### config.mk
export PLATFORM = asap7
export DESIGN_NAME = seg_scan_ctrl_flat
export DESIGN_NICKNAME = d
export VERILOG_FILES = /design/src/rtl/seg_scan_ctrl_pkg.sv /design/src/rtl/seg_scan_ctrl_if.sv /design/src/rtl/seg_hex_decode.sv /design/src/rtl/seg_scan_ctrl.sv /design/src/flat_wrapper.sv
export SDC_FILE = /design/constraint.sdc
export NUM_CORES = 1
export LEC_CHECK = 0
export BUFFER_PORTS_ARGS = -buffer_cell BUFx2_ASAP7_75t_R
export CORE_MARGIN = 1
export CORE_UTILIZATION = 50
export CORNER = TC
export CTS_CLUSTER_DIAMETER = 15
export DETAILED_ROUTE_END_ITERATION = 7
export GPL_ROUTABILITY_DRIVEN = 0
export PLACE_DENSITY = 0.74
export SLEW_MARGIN = 5
export SYNTH_ARGS = -nofsm -noshare
export SYNTH_HDL_FRONTEND = slang
export SYNTH_HIERARCHICAL = 1
export SYNTH_MINIMUM_KEEP_SIZE = 0
export SYNTH_SLANG_ARGS = --single-unit
### constraint.sdc
# times in ps, capacitances in fF
create_clock -name clk -period 685 [get_ports clk]
set_input_delay 34.25 -clock clk [delete_from_list [all_inputs] [get_ports clk]]
set_output_delay 34.25 -clock clk [all_outputs]
set_load 1 [all_outputs]
### src/rtl/seg_scan_ctrl_pkg.sv
// Shared constants and the hex-to-segment table for the seven-segment scan controller.
// All segment patterns are active-low, segment a in the MSB.
package seg_pkg;

  localparam logic [7:0] SEG_BLANK = 8'hFF;

  typedef enum logic {
    BlinkOn,
    BlinkOff
  } blink_phase_e;

  // Segments a..g, active-low.
  function automatic logic [6:0] hex_to_seg(input logic [3:0] nib);
    logic [6:0] seg;
    seg = 7'b1111111;
    unique case (nib)
      4'h0: seg = 7'b0000001;
      4'h1: seg = 7'b1001111;
      4'h2: seg = 7'b0010010;
      4'h3: seg = 7'b0000110;
      4'h4: seg = 7'b1001100;
      4'h5: seg = 7'b0100100;
      4'h6: seg = 7'b0100000;
      4'h7: seg = 7'b0001111;
      4'h8: seg = 7'b0000000;
      4'h9: seg = 7'b0000100;
      4'hA: seg = 7'b0001000;
      4'hB: seg = 7'b1100000;
      4'hC: seg = 7'b0110001;
      4'hD: seg = 7'b1000010;
      4'hE: seg = 7'b0110000;
      4'hF: seg = 7'b0111000;
      default: seg = 7'b1111111;
    endcase
    return seg;
  endfunction

endpackage

### src/rtl/seg_scan_ctrl_if.sv
// Host-side load interface and display-side outputs of the seven-segment scan controller.
interface seg_scan_ctrl_if #(
  parameter int unsigned DIGITS = 8
);

  logic                  load;
  logic [4*DIGITS-1:0]   data;
  logic [DIGITS-1:0]     dp;
  logic [DIGITS-1:0]     blank;
  logic [DIGITS-1:0]     blink;
  logic                  lz_sup;
  logic                  pending;
  logic                  frame_tick;
  logic [DIGITS-1:0]     AN;
  logic [7:0]            dig;

  modport master (
    output load, data, dp, blank, blink, lz_sup,
    input  pending, frame_tick, AN, dig
  );

  modport slave (
    input  load, data, dp, blank, blink, lz_sup,
    output pending, frame_tick, AN, dig
  );

endinterface

### src/rtl/seg_hex_decode.sv
// Combinational nibble-to-segment decoder with decimal point and a dark override.
module seg_hex_decode
  import seg_pkg::*;
(
  input  logic [3:0] nib_i,
  input  logic       dp_i,
  input  logic       dark_i,
  output logic [7:0] dig_o
);

  always_comb begin
    dig_o = SEG_BLANK;
    if (!dark_i) begin
      dig_o = {hex_to_seg(nib_i), ~dp_i};
    end
  end

endmodule

### src/rtl/seg_scan_ctrl.sv
// Time-multiplexed seven-segment scan controller: frame-aligned data commit, guard interval,
// blanking, blink and leading-zero suppression over DIGITS common-anode digits.
module seg_scan_ctrl
  import seg_pkg::*;
#(
  parameter int unsigned DIGITS       = 8,
  parameter int unsigned DIV          = 100000,
  parameter int unsigned GUARD        = 16,
  parameter int unsigned BLINK_FRAMES = 64
) (
  input logic            clk,
  input logic            Reset,
  seg_scan_ctrl_if.slave bus
);

  localparam int unsigned CntW = (DIV > 1) ? $clog2(DIV) : 1;
  localparam int unsigned SelW = $clog2(DIGITS);
  localparam int unsigned FrmW = (BLINK_FRAMES > 1) ? $clog2(BLINK_FRAMES) : 1;

  localparam logic [CntW-1:0] CntLast = CntW'(DIV - 1);
  localparam logic [SelW-1:0] SelLast = SelW'(DIGITS - 1);
  localparam logic [FrmW-1:0] FrmLast = FrmW'(BLINK_FRAMES - 1);
  localparam logic [CntW-1:0] GuardC  = CntW'(GUARD);

  typedef struct packed {
    logic [4*DIGITS-1:0] data;
    logic [DIGITS-1:0]   dp;
    logic [DIGITS-1:0]   blank;
    logic [DIGITS-1:0]   blink;
  } disp_set_t;

  logic [CntW-1:0] cnt_q, cnt_d;
  logic [SelW-1:0] sel_q, sel_d;
  logic [FrmW-1:0] frm_q, frm_d;
  blink_phase_e    phase_q, phase_d;
  logic            tick_q, tick_d;
  disp_set_t       act_q, act_d;
  disp_set_t       pnd_q, pnd_d;
  logic            pending_q, pending_d;
  logic [DIGITS-1:0] an_q, an_d;
  logic [7:0]      dig_q, dig_d;

  disp_set_t         in_set;
  logic [DIGITS-1:0] lz_dark;
  logic [3:0]        sel_nib;
  logic              sel_dark;
  logic              guard;
  logic [7:0]        dec_dig;

  assign in_set.data  = bus.data;
  assign in_set.dp    = bus.dp;
  assign in_set.blank = bus.blank;
  assign in_set.blink = bus.blink;

  // Dwell and digit-select counters; frame_tick is precomputed from the next state so the
  // registered flag lines up with the last cycle of the frame.
  always_comb begin
    cnt_d = cnt_q + 1'b1;
    sel_d = sel_q;
    if (cnt_q == CntLast) begin
      cnt_d = '0;
      sel_d = (sel_q == SelLast) ? '0 : sel_q + 1'b1;
    end
    tick_d = (cnt_d == CntLast) && (sel_d == SelLast);
  end

  // A set loaded on the frame's last cycle goes straight to the active set.
  always_comb begin
    act_d     = act_q;
    pnd_d     = pnd_q;
    pending_d = pending_q;
    frm_d     = frm_q;
    phase_d   = phase_q;
    if (tick_q) begin
      if (bus.load) begin
        act_d = in_set;
      end else if (pending_q) begin
        act_d = pnd_q;
      end
      pending_d = 1'b0;
      if (frm_q == FrmLast) begin
        frm_d   = '0;
        phase_d = (phase_q == BlinkOn) ? BlinkOff : BlinkOn;
      end else begin
        frm_d = frm_q + 1'b1;
      end
    end else if (bus.load) begin
      pnd_d     = in_set;
      pending_d = 1'b1;
    end
  end

  // Digit i (i > 0) is suppressed when it and every higher nibble are zero.
  always_comb begin : lz_mask
    logic zero_above;
    zero_above = 1'b1;
    lz_dark    = '0;
    for (int i = DIGITS - 1; i >= 1; i--) begin
      zero_above = zero_above && (act_q.data[4*i +: 4] == 4'h0);
      lz_dark[i] = bus.lz_sup && zero_above;
    end
  end

  always_comb begin
    sel_nib  = act_q.data[{sel_q, 2'b00} +: 4];
    sel_dark = act_q.blank[sel_q] ||
               (act_q.blink[sel_q] && (phase_q == BlinkOff)) ||
               lz_dark[sel_q];
  end

  seg_hex_decode u_dec (
    .nib_i  (sel_nib),
    .dp_i   (act_q.dp[sel_q]),
    .dark_i (sel_dark),
    .dig_o  (dec_dig)
  );

  always_comb begin
    guard = (cnt_q < GuardC);
    an_d  = '1;
    dig_d = SEG_BLANK;
    if (!guard) begin
      an_d  = ~(DIGITS'(1) << sel_q);
      dig_d = dec_dig;
    end
  end

  always_ff @(posedge clk or posedge Reset) begin
    if (Reset) begin
      cnt_q     <= '0;
      sel_q     <= '0;
      frm_q     <= '0;
      phase_q   <= BlinkOn;
      tick_q    <= 1'b0;
      act_q     <= '0;
      pnd_q     <= '0;
      pending_q <= 1'b0;
      an_q      <= '1;
      dig_q     <= SEG_BLANK;
    end else begin
      cnt_q     <= cnt_d;
      sel_q     <= sel_d;
      frm_q     <= frm_d;
      phase_q   <= phase_d;
      tick_q    <= tick_d;
      act_q     <= act_d;
      pnd_q     <= pnd_d;
      pending_q <= pending_d;
      an_q      <= an_d;
      dig_q     <= dig_d;
    end
  end

  assign bus.pending    = pending_q;
  assign bus.frame_tick = tick_q;
  assign bus.AN         = an_q;
  assign bus.dig        = dig_q;

endmodule

### src/flat_wrapper.sv
// flat-port wrapper written by rule: the top's interface ports become plain ports
module seg_scan_ctrl_flat import seg_pkg::*;
#(
  parameter int unsigned DIGITS       = 8,
  parameter int unsigned DIV          = 100000,
  parameter int unsigned GUARD        = 16,
  parameter int unsigned BLINK_FRAMES = 64
)
  (clk, Reset, bus_load, bus_data, bus_dp, bus_blank, bus_blink, bus_lz_sup, bus_pending, bus_frame_tick, bus_AN, bus_dig);
  seg_scan_ctrl_if #(.DIGITS(DIGITS)) bus_i ();
  input logic clk;
  input logic Reset;
  input wire logic [$bits(bus_i.load)-1:0] bus_load;
  input wire logic [$bits(bus_i.data)-1:0] bus_data;
  input wire logic [$bits(bus_i.dp)-1:0] bus_dp;
  input wire logic [$bits(bus_i.blank)-1:0] bus_blank;
  input wire logic [$bits(bus_i.blink)-1:0] bus_blink;
  input wire logic [$bits(bus_i.lz_sup)-1:0] bus_lz_sup;
  output wire logic [$bits(bus_i.pending)-1:0] bus_pending;
  output wire logic [$bits(bus_i.frame_tick)-1:0] bus_frame_tick;
  output wire logic [$bits(bus_i.AN)-1:0] bus_AN;
  output wire logic [$bits(bus_i.dig)-1:0] bus_dig;
  assign bus_i.load = bus_load;
  assign bus_i.data = bus_data;
  assign bus_i.dp = bus_dp;
  assign bus_i.blank = bus_blank;
  assign bus_i.blink = bus_blink;
  assign bus_i.lz_sup = bus_lz_sup;
  assign bus_pending = bus_i.pending;
  assign bus_frame_tick = bus_i.frame_tick;
  assign bus_AN = bus_i.AN;
  assign bus_dig = bus_i.dig;
  seg_scan_ctrl #(.DIGITS(DIGITS), .DIV(DIV), .GUARD(GUARD), .BLINK_FRAMES(BLINK_FRAMES)) u_core (.clk(clk), .Reset(Reset), .bus(bus_i));
endmodule
# Word-level counts from Yosys, hierarchy flattened
# Memory sizes are Yosys's and may differ from the RTL's.
# Cells that the tools add are included.
# W data, S select, Z words.
[totals]
register_bits = 157
mem_bits_ro = 112
inputBits = 60
out_inout_bits = 18
word_cells = 81
n_memories = 1
[op_classes]
add_sub_neg = 3
n_lt_le_gt_ge = 2
n_eq_ne = 5
shift = 2
mux = 20
n_bitwise = 3
n_reduce_logical = 29
[mem_list]
columns = ["memory", "depth", "word_bits", "read_ports", "rd_clocked_by_memory_dff", "write_ports", "line", "rtl"]
rows = [
  ["(name not given)", 16, 7, 1, 0, 0, "seg_scan_ctrl_pkg.sv:16", "unique case (nib)"],
]
[ops]
columns = ["operator", "count"]
rows = [
  ["$mux W56", 2],
  ["$eq A17 B17 Y1 const B", 2],
  ["$shiftx A32 B6 Y4", 1],
  ["$logic_not A4 Y1", 7],
  ["$mux W8", 3],
  ["$add A17 B1 Y17 const B", 1],
  ["$lt A17 B5 Y1 const B", 1],
  ["$mux W17", 1],
  ["$logic_and A1 B1 Y1", 15],
  ["$bmux W1 S3", 4],
  ["$not A8 Y8", 1],
  ["$shl A1 B3 Y8 const A", 1],
  ["$mux W1", 7],
  ["$add A6 B1 Y6 const B", 1],
  ["$eq A3 B3 Y1 const B", 2],
  ["$eq A6 B6 Y1 const B", 1],
  ["$mux W3", 2],
  ["$mux W6", 1],
  ["$reduce_and A2 Y1", 3],
  ["$lt A3 B4 Y1 const B", 1],
  ["$reduce_bool A2 Y1", 2],
  ["$add A3 B1 Y3 const B", 1],
  ["$logic_or A1 B1 Y1", 2],
  ["$not A1 Y1", 2],
]

# Logic depth before layout (Yosys ltp)
[logic_depth]
word_depth = 13
ltp_mapped = 11
depth_no_buf = 9

# Cells and area by module
# Netlist, hierarchy kept.
[by_module_without_submodules]
columns = ["module", "instances", "cells_each", "area_per_inst_um2", "seq_area_each_um2"]
rows = [
  ["seg_scan_ctrl", 1, 753, 113.811, 59.516],
  ["seg_hex_decode", 1, 41, 3.966, 0.000],
]

# Least setup slack after synthesis
# OpenSTA, ideal clock, no wires.
[synth_path]
kind = "flip-flop to flip-flop"
from = "reg u_core.sel_q[0]"
to = "reg u_core.dig_q[4] (netlist: u_core/bus.dig[4])"
setup_ps = 8.3
t_arrival_ps = 376.8
required_time_ps = 676.7
slack_ps = 299.8
path_stages_with_launch = 12
n_path_buf = 3
synth_period_minus_slack_ps = 385.2
path_cell_list = "DFFASRHQNx1 > BUFx2 > INVx1 > BUFx2 > OA211x2 > OR3x1 > OA21x2 > BUFx6f > AND2x2 > AO32x1 > OR4x1 > OR2x2"
[synth_via]
elab_cells_between_ends = 13
cone_classes = "shift: 1; mux: 8; reduce/logical: 3; memory: 1"
[synth_rtl]
columns = ["item", "line", "rtl"]
rows = [
  ["start, declared", "seg_scan_ctrl.sv:33", "logic [SelW-1:0] sel_q, sel_d;"],
  ["start signal, assigned", "seg_scan_ctrl.sv:142", "sel_q <= sel_d;"],
  ["$shiftx A32 B6 Y4", "seg_scan_ctrl.sv:105", "sel_nib = act_q.data[{sel_q, 2'b00} +: 4];"],
  ["net u_core.sel_nib[1]", "seg_scan_ctrl.sv:45", "logic [3:0] sel_nib;"],
  ["$mem_v2 Z16 W7", "-", ""],
  ["$mux W8", "seg_hex_decode.sv:13", "if (!dark_i) begin"],
  ["net u_core.dec_dig[4]", "seg_scan_ctrl.sv:48", "logic [7:0] dec_dig;"],
  ["$mux W8", "seg_scan_ctrl.sv:122", "if (!guard) begin"],
  ["net u_core.dig_d[4]", "seg_scan_ctrl.sv:41", "logic [7:0] dig_q, dig_d;"],
  ["end signal, assigned", "seg_scan_ctrl.sv:150", "dig_q <= dig_d;"],
  ["end, declared", "seg_scan_ctrl.sv:41", ""],
]
# The timed path passes the listed nets, and every way through them passes these cells. The select of a mux whose other input is x is not followed.
# A chain may end at the register's enable or synchronous reset.

# Final worst setup path
[layout_path]
from = "reg u_core.sel_q[1]"
to = "reg u_core.dig_q[4] (netlist: u_core/bus.dig[4])"
# The elaborated chain is that of the path after synthesis.

==> results.tsv <==
metric	value	unit
die area	300.9	um2
Slew headroom	7.775	%
core region area	231.1	um2
Post-synth ARST share	100.0	%
half-perimeter wire length after placement	1.518	mm
CP delay by family, top	compound AO/OA/AOI/OAI gates	
Gate power share	11.6	%
Boundary Pins	78	
Antenna Nets Post-Route	0	
Net Sw Power	141.5	uW
cell count after synthesis	794	
fin cells	1240	
WL M4	192	um
CP Depth	10	
cell count of the worst hold path	4	
ratio of total power to cell area	3470	mW/mm2
Fin. Hold Viols	0	
Worst path slowest cell	INVx1	
Routed WL per cell	1.835	um
design area	143.6	um2
slowest stage delay, CP	62	ps
M3 WL	1.191	mm
Leakage	0.1113	uW
CTS H-tree lvls	4	
Max Clock Freq	2025	MHz
Fin Setup TNS	0	ps
Required @ worst endpoint	760	ps
Sequential Power Share	40.2	%
first-pass GRT wire length	3.707	mm
Synth cell types	39	
share of layout cells above drive strength 1	38.74	%
vias in the first global route	7810	
Syn Area/Cell	0.1483	um2
clk slew on worst S/H paths	17	ps
Port Buf Inserts	77	
Final #Nets	1175	
dominant cells by area after synthesis	DFFASRHQNx1, NAND2x1, OA211x2	
sw frac	28.39	%
Die Y	17.35	um
Clk pwr share	48.2	%
worst min path class	input port to flop	
drt drc	0	
peak supply drop	0.001492	V
clock tree buffer depth	2	
fin crit share	72.09	%
CTS sink count	157	
drt first-iter violations	205	
area grow syn2layout	21.95	%
Fillers	1170	
post-placement setup slack	211.2	ps
Worst Max-Slew Pin Slew	295.1	ps
routed wire length	2.275	mm
outcome	finished clean	
chip width	17.35	um
CTS tree	built	
# Post-CTS Setup Buffers	0	
total track usage	9.359	%
top cell type's share of synthesized area	50.53	%
CP Buf/Inv Count	2	
Initial Util	50.97	%
Final Slew Violations	0	
Final WS setup	191.2	ps
cell area after synthesis	117.8	um2
sequential element share of the synthesized area	50.53	%
Min Clock Period, post-route	493.8	ps
crit end category	flop	
Critical Path Start Type	flop	
HP Start	bus_data[0]	
via count	8531	
Setup Crit Path Kind	flop to flop	
wl on M2	834	um
crit path DAT	569	ps
critical path, cell by cell	BUFx3, INVx1, NAND2x1, OA22x2, OA211x2, AOI21x1, NOR2x1, AO32x1, OR4x1, OR2x2	
cell taking the most area after synthesis	DFFASRHQNx1	
Crit. Startpoint	u_core/sel_q[1]	
clock latency at the later pin of the worst-skew pair	84	ps
Rows	56	
pin count of the biggest net entering global routing	113	
Internal	356.8	uW
CTS root buf	BUFx4	
RSZ-0062 raised after global routing	no	
ANT cells	0	
Crit Path Max Fanout	30	
Tot Pwr	498.4	uW
grt ovf	0	
Top FF cell, synth	DFFASRHQNx1	
max-cap viol count	0	
Register-to-Register Path Depth	10	
worst r2r src	u_core/sel_q[1]	
flops & latches, synth	157	
Inserted Clock Buffers	17	
drt first pass iters	3	
Setup violations, final	0	
Yosys Warn Count	34	
Post-Place Cells	1091	
placed inst area	130.0	um2
vias per std cell	6.880	
worst clock skew	5.650	ps
## state kept, by name, indices dropped and copies added (netlist names)
register and cells:
u_core/pnd_q 56, u_core/frm_q 6, u_core/bus.AN 8, u_core/bus.dig 8, u_core/sel_q 3, u_core/act_q 56, u_core/bus.frame_tick 1, u_core/cnt_q 17
u_core/phase_q 1, u_core/bus.pending 1
## cell usage in the layout, fill, tap and decap left out, types with 8 or more instances in the layout
cell type	synthesis	layout
NOR2x1	15	15
INVx1	93	91
OA21x2	72	72
AND4x1	9	9
DFFASRHQNx1	157	157
BUFx2	48	198
OR2x2	12	12
XOR2x2	8	8
AO21x1	67	66
AND2x2	19	19
OR3x1	22	22
OA211x2	69	69
NAND2x1	130	130
BUFx10	0	20
TIEHIx1	1	157
OAI21x1	8	8
## metal layers
layer | track usage (%) | part of all wire (%)
M7 | 0 | 0
M6 | 0 | 0
M2 | 21.66 | 37
M5 | 2.483 | 2.4
M3 | 19.59 | 52
M4 | 2.128 | 8.4
## cell usage after synthesis (all sizes together), types with 3 or more instances
cell	instances
AND2	19
OAI22	4
INV	93
NAND2	130
BUF	53
OA211	69
OR3	22
OR2	12
XOR2	8
AND4	9
OA21	72
OA222	3
OAI21	8
AND5	7
AO21	67
AO221	5
OA22	4
OR4	7
XNOR2	5
OA221	3
NOR2	15
AND3	9
DFFASRHQN	157
## power by group through the flow
stage | Sequential, uW | Clock [uW] | Combinational [uW]
final | 200 | 240 | 57.9
after global routing | 201 | 251 | 61.2
after CTS | 200 | 242 | 56.9
after detailed placement | 205 | 0 | 45.8
after global placement | 205 | 0 | 45.5
after floorplan | 205 | 0 | 36.4
## path summary, 6_finish.rpt
check	to	slack (ps)
setup / recovery	u_core/bus.dig[4]	191
hold / removal	u_core/pnd_q[24]	7
setup reg to reg	u_core/bus.dig[4]	191
hold reg to reg	u_core/cnt_q[0]	64
max in group asynchronous	u_core/pnd_q[22]	482
min in group asynchronous	u_core/pnd_q[54]	16
## tightest hold or removal path, stage by stage
cell,delay (ps)
BUFx2,15
BUFx2,18
BUFx2,17
OA21x2,23
## through the flow
step | utilization [%] | hold slack, ps
finish | 62.16 | 7.000
global route | 62.16 | 2.231
CTS | 62.13 | 3.246
detailed placement | 56.27 | 61.41
global placement | 56.27 | 61.44
floorplan | - | 44.76
## area by class of cell
cell class              instances  area (um2)  area share (%)
multi-input cells             490       50.05           34.85
clock inverters                 7      0.6124          0.4264
flip-flops and latches        157       59.52           41.44
tie cells                     157       6.867           4.781
inverters                      93       4.141           2.883
repair buffers                199       14.70           10.23
clock buffers                  25       4.476           3.116
well taps                     112       3.266           2.274
## cells by family after synthesis
family,count (synthesis),synth area share (%)
simple gates,233,17.97
fa+ha+maj,1,0.1114
other cells,1,0.03714
buf+inv,146,6.945
compound gates,243,22.63
flops,157,50.53
xor+xnor,13,1.770
## timing repair
action,4_1_cts,5_1_grt
hold buffers,116,1
endpoints found under the hold margin,153,2
gates resized for setup,0,0
No activity file was read; power rests on OpenSTA's default activity.
